File: src/rtl/sn74_nibble_demux.sv
// sn74_nibble_demux
//   Receive side of a time-multiplexed nibble bus (74xx257 style). The source
//   sends nibble A (sel=1) then nibble B (sel=0) on one shared bus, qualified
//   by an active-low output enable. Each A/B pair is reassembled into {B, A}
//   and presented on a one-deep valid/ready output register. Out-of-order
//   beats and words dropped against a full output are flagged and counted.
//
// Ports
//   clk, rst_n        rising-edge clock, async active-low reset
//   bus[WIDTH]        multiplexed nibble bus, sampled only when oe_n=0
//   sel               1 = nibble A (low half), 0 = nibble B (high half)
//   oe_n              0 = beat this cycle, 1 = bus floating / ignored
//   clr               sync clear of seq_err, overrun, err_cnt (wins over set)
//   dout[2*WIDTH]     assembled word {B, A}
//   dout_valid        dout holds an unconsumed word
//   dout_ready        consumer handshake
//   busy              A captured, waiting for B
//   seq_err, overrun  sticky error flags
//   err_cnt[ERRW]     saturating count of sequence errors plus overruns
module sn74_nibble_demux #(
  parameter int WIDTH = 4,
  parameter int ERRW  = 8
) (
  input  logic               clk,
  input  logic               rst_n,
  input  logic [WIDTH-1:0]   bus,
  input  logic               sel,
  input  logic               oe_n,
  input  logic               clr,
  output logic [2*WIDTH-1:0] dout,
  output logic               dout_valid,
  input  logic               dout_ready,
  output logic               busy,
  output logic               seq_err,
  output logic               overrun,
  output logic [ERRW-1:0]    err_cnt
);

  typedef enum logic {IDLE = 1'b0, GOT_A = 1'b1} state_e;

  state_e             state_q, state_d;
  logic [WIDTH-1:0]   a_q, a_d;
  logic [2*WIDTH-1:0] dout_q, dout_d;
  logic               dout_valid_q, dout_valid_d;
  logic               seq_err_q, seq_err_d;
  logic               overrun_q, overrun_d;
  logic [ERRW-1:0]    err_cnt_q, err_cnt_d;

  logic beat, complete, seq_hit, ovr_hit, consume;

  // Sequencer: bus is only looked at on a beat, so X/Z while floating
  // never reaches state.
  always_comb begin
    state_d  = state_q;
    a_d      = a_q;
    complete = 1'b0;
    seq_hit  = 1'b0;
    beat     = ~oe_n;
    if (beat) begin
      unique case (state_q)
        IDLE: begin
          if (sel) begin
            a_d     = bus;
            state_d = GOT_A;
          end else begin
            seq_hit = 1'b1;            // B without A: nibble discarded
          end
        end
        GOT_A: begin
          if (sel) begin
            seq_hit = 1'b1;            // repeated A: newest A wins
            a_d     = bus;
          end else begin
            complete = 1'b1;
            state_d  = IDLE;
          end
        end
        default: state_d = IDLE;
      endcase
    end
  end

  // One-deep output register. A same-cycle consume frees the slot, so a
  // completion can load straight over the word being taken.
  always_comb begin
    dout_d       = dout_q;
    dout_valid_d = dout_valid_q;
    ovr_hit      = 1'b0;
    consume      = dout_valid_q & dout_ready;
    if (complete && (!dout_valid_q || consume)) begin
      dout_d       = {bus, a_q};
      dout_valid_d = 1'b1;
    end else if (complete) begin
      ovr_hit = 1'b1;                  // keep old word, drop the new one
    end else if (consume) begin
      dout_valid_d = 1'b0;
    end
  end

  // Error bookkeeping. seq_hit and ovr_hit are mutually exclusive (an error
  // beat never completes a word), so at most one increment per cycle.
  always_comb begin
    seq_err_d = seq_err_q | seq_hit;
    overrun_d = overrun_q | ovr_hit;
    err_cnt_d = err_cnt_q;
    if ((seq_hit || ovr_hit) && (err_cnt_q != {ERRW{1'b1}}))
      err_cnt_d = err_cnt_q + ERRW'(1);
    if (clr) begin
      seq_err_d = 1'b0;
      overrun_d = 1'b0;
      err_cnt_d = '0;
    end
  end

  always_ff @(posedge clk or negedge rst_n) begin
    if (!rst_n) begin
      state_q      <= IDLE;
      a_q          <= '0;
      dout_q       <= '0;
      dout_valid_q <= 1'b0;
      seq_err_q    <= 1'b0;
      overrun_q    <= 1'b0;
      err_cnt_q    <= '0;
    end else begin
      state_q      <= state_d;
      a_q          <= a_d;
      dout_q       <= dout_d;
      dout_valid_q <= dout_valid_d;
      seq_err_q    <= seq_err_d;
      overrun_q    <= overrun_d;
      err_cnt_q    <= err_cnt_d;
    end
  end

  assign dout       = dout_q;
  assign dout_valid = dout_valid_q;
  assign busy       = (state_q == GOT_A);
  assign seq_err    = seq_err_q;
  assign overrun    = overrun_q;
  assign err_cnt    = err_cnt_q;

endmodule

File: config.mk
export PLATFORM = ihp-sg13g2
export DESIGN_NAME = sn74_nibble_demux
export DESIGN_NICKNAME = d
export VERILOG_FILES = /design/src/rtl/sn74_nibble_demux.sv
export SDC_FILE = /design/constraint.sdc
export NUM_CORES = 1
export LEC_CHECK = 0
export BUFFER_PORTS_ARGS = -buffer_cell sg13g2_buf_2
export CORE_AREA = 20 20 83 86
export DETAILED_ROUTE_END_ITERATION = 8
export DIE_AREA = 0 0 103 106
export PLACE_DENSITY = 0.86
export SLEW_MARGIN = 20
export SYNTH_ARGS = -nofsm -noshare
export SYNTH_HDL_FRONTEND = slang
export SYNTH_SLANG_ARGS = --single-unit
File: constraint.sdc
create_clock -name clk -period 2.7 [get_ports clk]
set_clock_uncertainty 0.2 [all_clocks]
set_input_delay 0.675 -clock clk [delete_from_list [all_inputs] [get_ports clk]]
set_output_delay 0.675 -clock clk [all_outputs]
set_load 0.02 [all_outputs]
## Yosys cells after proc, flatten, opt, wreduce, memory -nomap -nowiden

Cells that the tools add are included.

- RAM bits: 0
- Output and inout port bits: 20
- Bits in read-only memories: 0
- Register bits: 24
- Memories kept: 0
- Bits of input ports: 10
- Latch bits: 0

- Multiplexer cells: 16
- Add/subtract/negate cells: 1
- Div/mod/pow operators: 0
- Reduce and logical (&&, ||, !) cells: 9
- Shift-type cells: 0
- $lt $le $gt $ge: 0
- Eq/ne operators: 2
- Bitwise gates (word level): 5
- $mul: 0

Operators with widths:

| operator | number |
|---|---|
| two-way mux 8 bit | 2 |
| two-way mux 1 bit | 12 |
| adder 8 x 1 -> 8 bit (second input constant) | 1 |
| != test 8 bit (second input constant) | 1 |
| two-way mux 4 bit | 1 |
| AND reduction 2 bit | 2 |
| nonzero test 2 bit | 2 |
| logical AND 1 bit | 2 |
| logical OR 1 bit | 2 |
| != test 2 x 1 -> 1 bit (second input constant) | 1 |
| NOT 1 bit | 2 |
| bitwise OR 1 bit | 2 |
| one-hot mux 1 bit (2 select lines) | 1 |
| bitwise AND 1 bit | 1 |
| zero test 1 bit | 1 |

## Depth between registers and ports, before layout

Gate-level depths: netlist of the first run.

- Depth after elaboration: 9
- Mapped depth: 5
- Depth with buffers taken out: 4

## Least setup slack after synthesis of the first run

Ideal clock, no wire load.

- Kind: input -> register
- Start point: input sel
- End point: register err_cnt_q[6] (netlist: err_cnt[6])
- Setup slack: 1.102 ns
- Stages on the path: 5
- Arrival time: 1.276 ns
- Path through: nor2b_2 or2_1 buf_4 nor4_2 mux2_1

- Longest elaborated chain between the ends: 8

RTL lines:

| item | line | source |
|---|---|---|
| start, declared | 27 | `input logic sel,` |
| two-way mux 1 bit | 62, 70 |  |
| two-way mux 1 bit | 60 | `unique case (state_q)` |
| two-way mux 1 bit | 59 | `if (beat) begin` |
| two-way mux 1 bit or logical AND 1 bit (tied branches) | 93, 90 |  |
| two-way mux 1 bit | 90 | `if (complete && (!dout_valid_q \|\| consume)) begin` |
| logical OR 1 bit (*) | 106 | `if ((seq_hit \|\| ovr_hit) && (err_cnt_q != {ERRW{1'b1}}))` |
| logical AND 1 bit (*) | 106 |  |
| nonzero test 2 bit (no line) (*) | -- |  |
| end signal, assigned | 131 | `err_cnt_q <= err_cnt_d;` |
| end, declared | 47 | `logic [ERRW-1:0] err_cnt_q, err_cnt_d;` |

Mark *: on every way between the ends. The rest lies on a longest branch, timed or not.
A chain may end at the register's enable or synchronous reset.

## Worst setup path after layout of the first run

- Start point: input sel
- End point: register dout_q[1] (netlist: dout[1])

- Longest elaborated chain between the ends: 4

RTL lines:

| item | line | source |
|---|---|---|
| two-way mux 1 bit | 70 | `if (sel) begin` |
| two-way mux 1 bit | 60 |  |
| two-way mux 1 bit | 59 |  |
| logical AND 1 bit | 90 |  |
| end signal, assigned | 127 | `dout_q <= dout_d;` |
| end, declared | 43 | `logic [2*WIDTH-1:0] dout_q, dout_d;` |

Every way passes these cells.

==> results of run 1 <==
-- worst max-delay path: stages --
cell and delay, ps:
buf_2 70, nand2b_2 130, nor3_2 310, mux2_1 240
-- how the worst max path moves through the flow --
stage / from / end
after floorplan: sel / err_cnt[6]
after global placement: sel / dout[2]
after detailed placement: sel / dout[1]
after CTS: sel / dout[1]
after global routing: sel / dout[6]
final: sel / dout[1]
-- final cells by class --
| type | count | area share, % |
|---|---|---|
| clock buffer | 5 | 1.93 |
| timing repair buffer | 33 | 12.4 |
| sequential | 24 | 50.1 |
| multi-input combinational | 69 | 34.6 |
| inverter | 4 | 0.927 |
-- stage by stage --
step                      power, mW  util [%]  instance area (um2)  setup slack [ps]  instances
after floorplan               0.629         -                 2050              1100        100
after global placement        0.677      61.0                 2300               973        130
after detailed placement      0.682      61.0                 2300               950        130
after CTS                     0.786      62.2                 2350              1170        135
after global routing          0.810      62.2                 2350              1150        135
final                         0.779      62.2                 2350              1160        135
-- logic make-up after synthesis --
| family | after synthesis |
|---|---|
| muxes | 15 |
| buffers and inverters | 7 |
| and+or+nand+nor | 43 |
| AOI/OAI and AO/OA | 11 |
| DFF | 24 |
-- cells in the final DEF (no fill, tap or decap) --
cell type	count
buf_1	4
a221oi_1	1
inv_1	4
nor4_1	4
nor2b_1	4
a21o_1	2
nor3_2	1
o21ai_1	1
buf_2	34
nand2_1	3
a21oi_1	7
nor2b_2	2
or2_1	2
dfrbpq_1	24
nor4_2	2
nand3_1	4
nand4_1	1
nor2_1	10
nor2_2	1
nand2b_2	2
mux2_1	15
nor3_1	7
-- flip-flops by register name (all words and copies together), names as in the netlist --
signal      flops
a_q             4
busy            1
dout            8
dout_valid      1
err_cnt         8
overrun         1
seq_err         1
-- synthesized netlist by cell type, types with 2 or more instances --
master,n,share of area [%]
a21o_1,2,1.2
buf_4,2,1.4
nor4_2,2,2.1
nor2_1,10,3.5
inv_1,4,1.1
nand2b_2,2,1.4
mux2_1,15,13
nor2b_1,4,1.8
a21oi_1,7,3.1
nand2_1,3,1.1
nand3_1,4,1.8
dfrbpq_1,24,57
or2_1,2,0.89
nor4_1,4,2.1
nor3_1,7,3.1
nor2b_2,2,1.2
-- layer usage --
metal	wire, um	part of all wire (%)	vias to the layer above
Metal5	0	0	-
Metal4	71	2.0	0
Metal3	1670	47	24
Metal2	1830	51	360
Metal1	-	-	444
-- where the power goes --
group | switching, mW | internal, mW
Combinational | 0.0609 | 0.0548
Sequential | 0.0170 | 0.539
Clock | 0.0702 | 0.0371
==> results_dict.tcl, run 1 <==
set metrics [dict create \
    status "completed" \
    leakage_nw 100 \
    cts_setup_buffers 0 \
    synth_area_per_cell_um2 20.5 \
    clockBufferDepth 2 \
    muxShareOfSynthArea_pct 13.3 \
    first_global_vias 907 \
    post_drt_wl_per_cell_um 26.5 \
    netlist_area_mm2 0.00205 \
    worstMarginPinSlew_ps 349 \
    cts_tree "built" \
    root_buffer "buf_2" \
    dr.pass1.iters 4 \
    fin_crit_sh_pct 56.9 \
    cts_sinks 24 \
    gr-total-overflow 0 \
    fin_nets 147 \
    fanout_violations 0 \
    metal2_usage_pct 12.6 \
    slew_headroom_pct 86.1 \
    power_density_mw_per_mm2 332 \
    cts.repair.resized 0 \
    area_growth_pct 14.7 \
    cts_inserted_buffers 5 \
    hold_end "overrun" \
    crit_fanout 8 \
    tapCellCount 0 \
    routed_wl_um 3570 \
    rows 16 \
    grt_max_degree 9 \
    grt_setup_unrepaired "no" \
    syn-num-nets 110 \
    clk_latency_ps 200 \
    post-route-min-period_ps 1540 \
    ys_types 22 \
    grt_util_metal3_pct 7.97 \
    clock.fmax_mhz 651 \
    routed-via-count 828 \
    slew_violations 0 \
    ctsHoldBuffers 0 \
    hold_class "flip-flop to flip-flop" \
    ys_seq_elements 24 \
    h-tree-depth 2 \
    drive_gt1_share_pct 31.1 \
    holdWs_ps 92.9 \
    hold_violations 0 \
    start_util_pct 54.2 \
    drv_cap 0 \
    die_height_um 106 \
    setup_viol 0 \
    via_per_inst 6.13 \
    crit_path_end_kind "flip-flop" \
    antenna_cells 0 \
    ios 30 \
    synth-compound-area-share_pct 5.50 \
    start_kind "input pin" \
    fillers 196 \
    ant_nets 0 \
    synth_xor_xnor_area_share_pct 0 \
    register_area_mm2 0.00118 \
    antenna_found_initial 0 \
    synth_comb_area_leader "simple AND/OR/NAND/NOR gates" \
    die_w_um 103 \
    ir_drop_mv 1.29 \
    gr-usage-all-layers_pct 4.98 \
    gp_congestion 0.524 \
    drtIter0Drc 57 \
    whs_path_depth 2 \
    critPathArrivalTime_ps 1420 \
    hold_path_startpoint "overrun" \
    crit_required_ps 2580 \
    multi_input_area_um2 813 \
    critical_path_class "input pin to flip-flop" \
    synth-simple-area-share_pct 20.9 \
    placement.io_buffers 29 \
    synth_flop_cell "dfrbpq_1" \
    place_hpwl_um 2880 \
    ys_warn_count 1 \
    path_clk_slew_ps 70 \
    reg2reg_depth 3 \
    reg2reg_to "dout[1]" \
    drc 0 \
    metal4_usage_pct 0 \
    timing.rr.start "busy" \
    grt_first_pass_wirelength_um 5800 \
    synth-seq-area-share_pct 57.4 \
    rrSetupSlack_ps 1490 \
    setup_tns_ps 0 \
    core_mm2 0.00377 \
    synth_cells 100 \
    die_area_mm2 0.0109 \
    busiest_layer "Metal2" \
]
No activity file was read; power rests on OpenSTA's default activity.
==> run 2: changes to the inputs <==
--- a/config.mk
+++ b/config.mk
@@ -6,10 +6,10 @@
 export NUM_CORES = 1
 export LEC_CHECK = 0
 export BUFFER_PORTS_ARGS = -buffer_cell sg13g2_buf_2
-export CORE_AREA = 20 20 83 86
+export CORE_MARGIN = 20
+export CORE_UTILIZATION = 47
 export DETAILED_ROUTE_END_ITERATION = 8
-export DIE_AREA = 0 0 103 106
-export PLACE_DENSITY = 0.86
+export PLACE_DENSITY = 0.82
 export SLEW_MARGIN = 20
 export SYNTH_ARGS = -nofsm -noshare
 export SYNTH_HDL_FRONTEND = slang
==> constraint.sdc (replaced) <==
create_clock -name clk -period 1.3 [get_ports clk]
set_clock_uncertainty 0.2 [all_clocks]
set_input_delay 0.325 -clock clk [delete_from_list [all_inputs] [get_ports clk]]
set_output_delay 0.325 -clock clk [all_outputs]
set_load 0.02 [all_outputs]
==> results_dict.tcl, run 2 (same netlist as run 1, synthesis figures left out) <==
set metrics [dict create \
    placement.io_buffers 29 \
    grt_max_degree 9 \
    drive_gt1_share_pct 33.6 \
    crit_path_end_kind "flip-flop" \
    drtIter0Drc 41 \
    start_kind "flip-flop" \
    comb_power_share_pct 15.3 \
    h-tree-depth 2 \
    power_switching_mw 0.301 \
    clkPwrFrac_pct 13.4 \
    path_clk_slew_ps 70 \
    root_buffer "buf_2" \
    fillers 211 \
    core_mm2 0.00398 \
    hold_class "flip-flop to flip-flop" \
    hold_violations 0 \
    reg2reg_depth 4 \
    holdWs_ps 94.7 \
    seqPwrFrac_pct 71.2 \
    final_common_cell "buf_2" \
    fin_crit_sh_pct 90.5 \
    area_growth_pct 18.8 \
    endpoint "err_cnt[6]" \
    antenna_found_initial 0 \
    setup_viol 0 \
    clock.fmax_mhz 850 \
    reg2reg_to "err_cnt[6]" \
    worstMarginPinSlew_ps 216 \
    grt_first_pass_wirelength_um 5510 \
    hold_path_startpoint "overrun" \
    gp_congestion 0.527 \
    gr-usage-all-layers_pct 4.68 \
    critPathArrivalTime_ps 1070 \
    crit_required_ps 1190 \
    die_w_um 106 \
    slew_headroom_pct 91.4 \
    power_density_mw_per_mm2 666 \
    cts_sinks 24 \
    ios 30 \
    rrSetupSlack_ps 120 \
    status "completed" \
    worstSetupStartpoint "busy" \
    utilization_pct 61.1 \
    ir_drop_mv 1.98 \
    clk_latency_ps 200 \
    netSwitchingFraction_pct 18.6 \
    via_per_inst 6.20 \
    routed_wl_um 3590 \
    antenna_cells 0 \
    drv_cap 0 \
    post-route-min-period_ps 1180 \
    rows 16 \
    die_height_um 106 \
    cts.repair.resized 0 \
    fin_nets 155 \
    grt_setup_unrepaired "no" \
    leakage_nw 108 \
    tapCellCount 0 \
    ant_nets 0 \
    gr-total-overflow 0 \
    cts_tree "built" \
    ctsHoldBuffers 0 \
    multi_input_area_um2 813 \
    cts_setup_buffers 0 \
    drc 0 \
    post_drt_wl_per_cell_um 25.1 \
    layout_common_cells "39 x buf_2, 24 x dfrbpq_1, 15 x mux2_1" \
    fanout_violations 0 \
    place_hpwl_um 2850 \
    cts_inserted_buffers 5 \
    timing.rr.start "busy" \
    whs_path_depth 2 \
    crit_fanout 5 \
    die_area_mm2 0.0112 \
    slew_violations 0 \
    routed-via-count 886 \
    dr.pass1.iters 4 \
    critical_path_class "flip-flop to flip-flop" \
    start_util_pct 51.5 \
    internal_power_mw 1.32 \
    first_global_vias 890 \
    clockBufferDepth 2 \
    register_area_mm2 0.00118 \
]
## run 2: cell count changes in the layout (fill, tap and decap cells not counted), sizes merged
| cell | delta |
|---|---|
| buf | +8 |
## run 2: worst min-delay path by stage
| stage | end |
|---|---|
| after floorplan | dout[0] |
| after global routing | dout[6] |
| final | overrun |
| after global placement | overrun |
| after CTS | overrun |
| after detailed placement | overrun |
## run 2: per-stage QoR
step / setup slack, ps / setup TNS [ps] / area, um2 / power (mW) / cells
finish: 123 / 0 / 2430 / 1.62 / 143
global route: 75.3 / 0 / 2430 / 1.68 / 143
CTS: 127 / 0 / 2430 / 1.63 / 143
detailed placement: -46.6 / -198 / 2390 / 1.42 / 138
global placement: -30.5 / -43.7 / 2390 / 1.42 / 138
floorplan: 51.7 / 0 / 2050 / 1.31 / 100
## run 2: routing by layer
layer / share of wire (%) / GRT usage [%] / wire [um] / vias to the layer above
Metal1: - / - / - / 458
Metal2: 49 / 11.4 / 1770 / 416
Metal3: 49 / 7.77 / 1760 / 12
Metal4: 1.6 / 0 / 57 / 0
Metal5: 0 / 0 / 0 / -
## run 2: critical path: stages (launching register included)
cell and delay, ps:
dfrbpq_1 250, nor2b_2 70, or2_1 170, nor4_2 190
mux2_1 190
## run 2: power by group through the flow
stage               Clock (mW)  Sequential (mW)  Combinational [mW]
finish                   0.217             1.15               0.249
detailed placement           0             1.17               0.251
global placement             0             1.17               0.247
CTS                      0.223             1.15               0.254
floorplan                    0             1.22              0.0905
global route             0.252             1.16               0.266
## run 2: area by class of cell
type	instances	area share, %
clock buffers	5	1.87
inverters	4	0.896
flip-flops and latches	24	48.4
multi-input cells	69	33.4
repair buffers	41	15.4
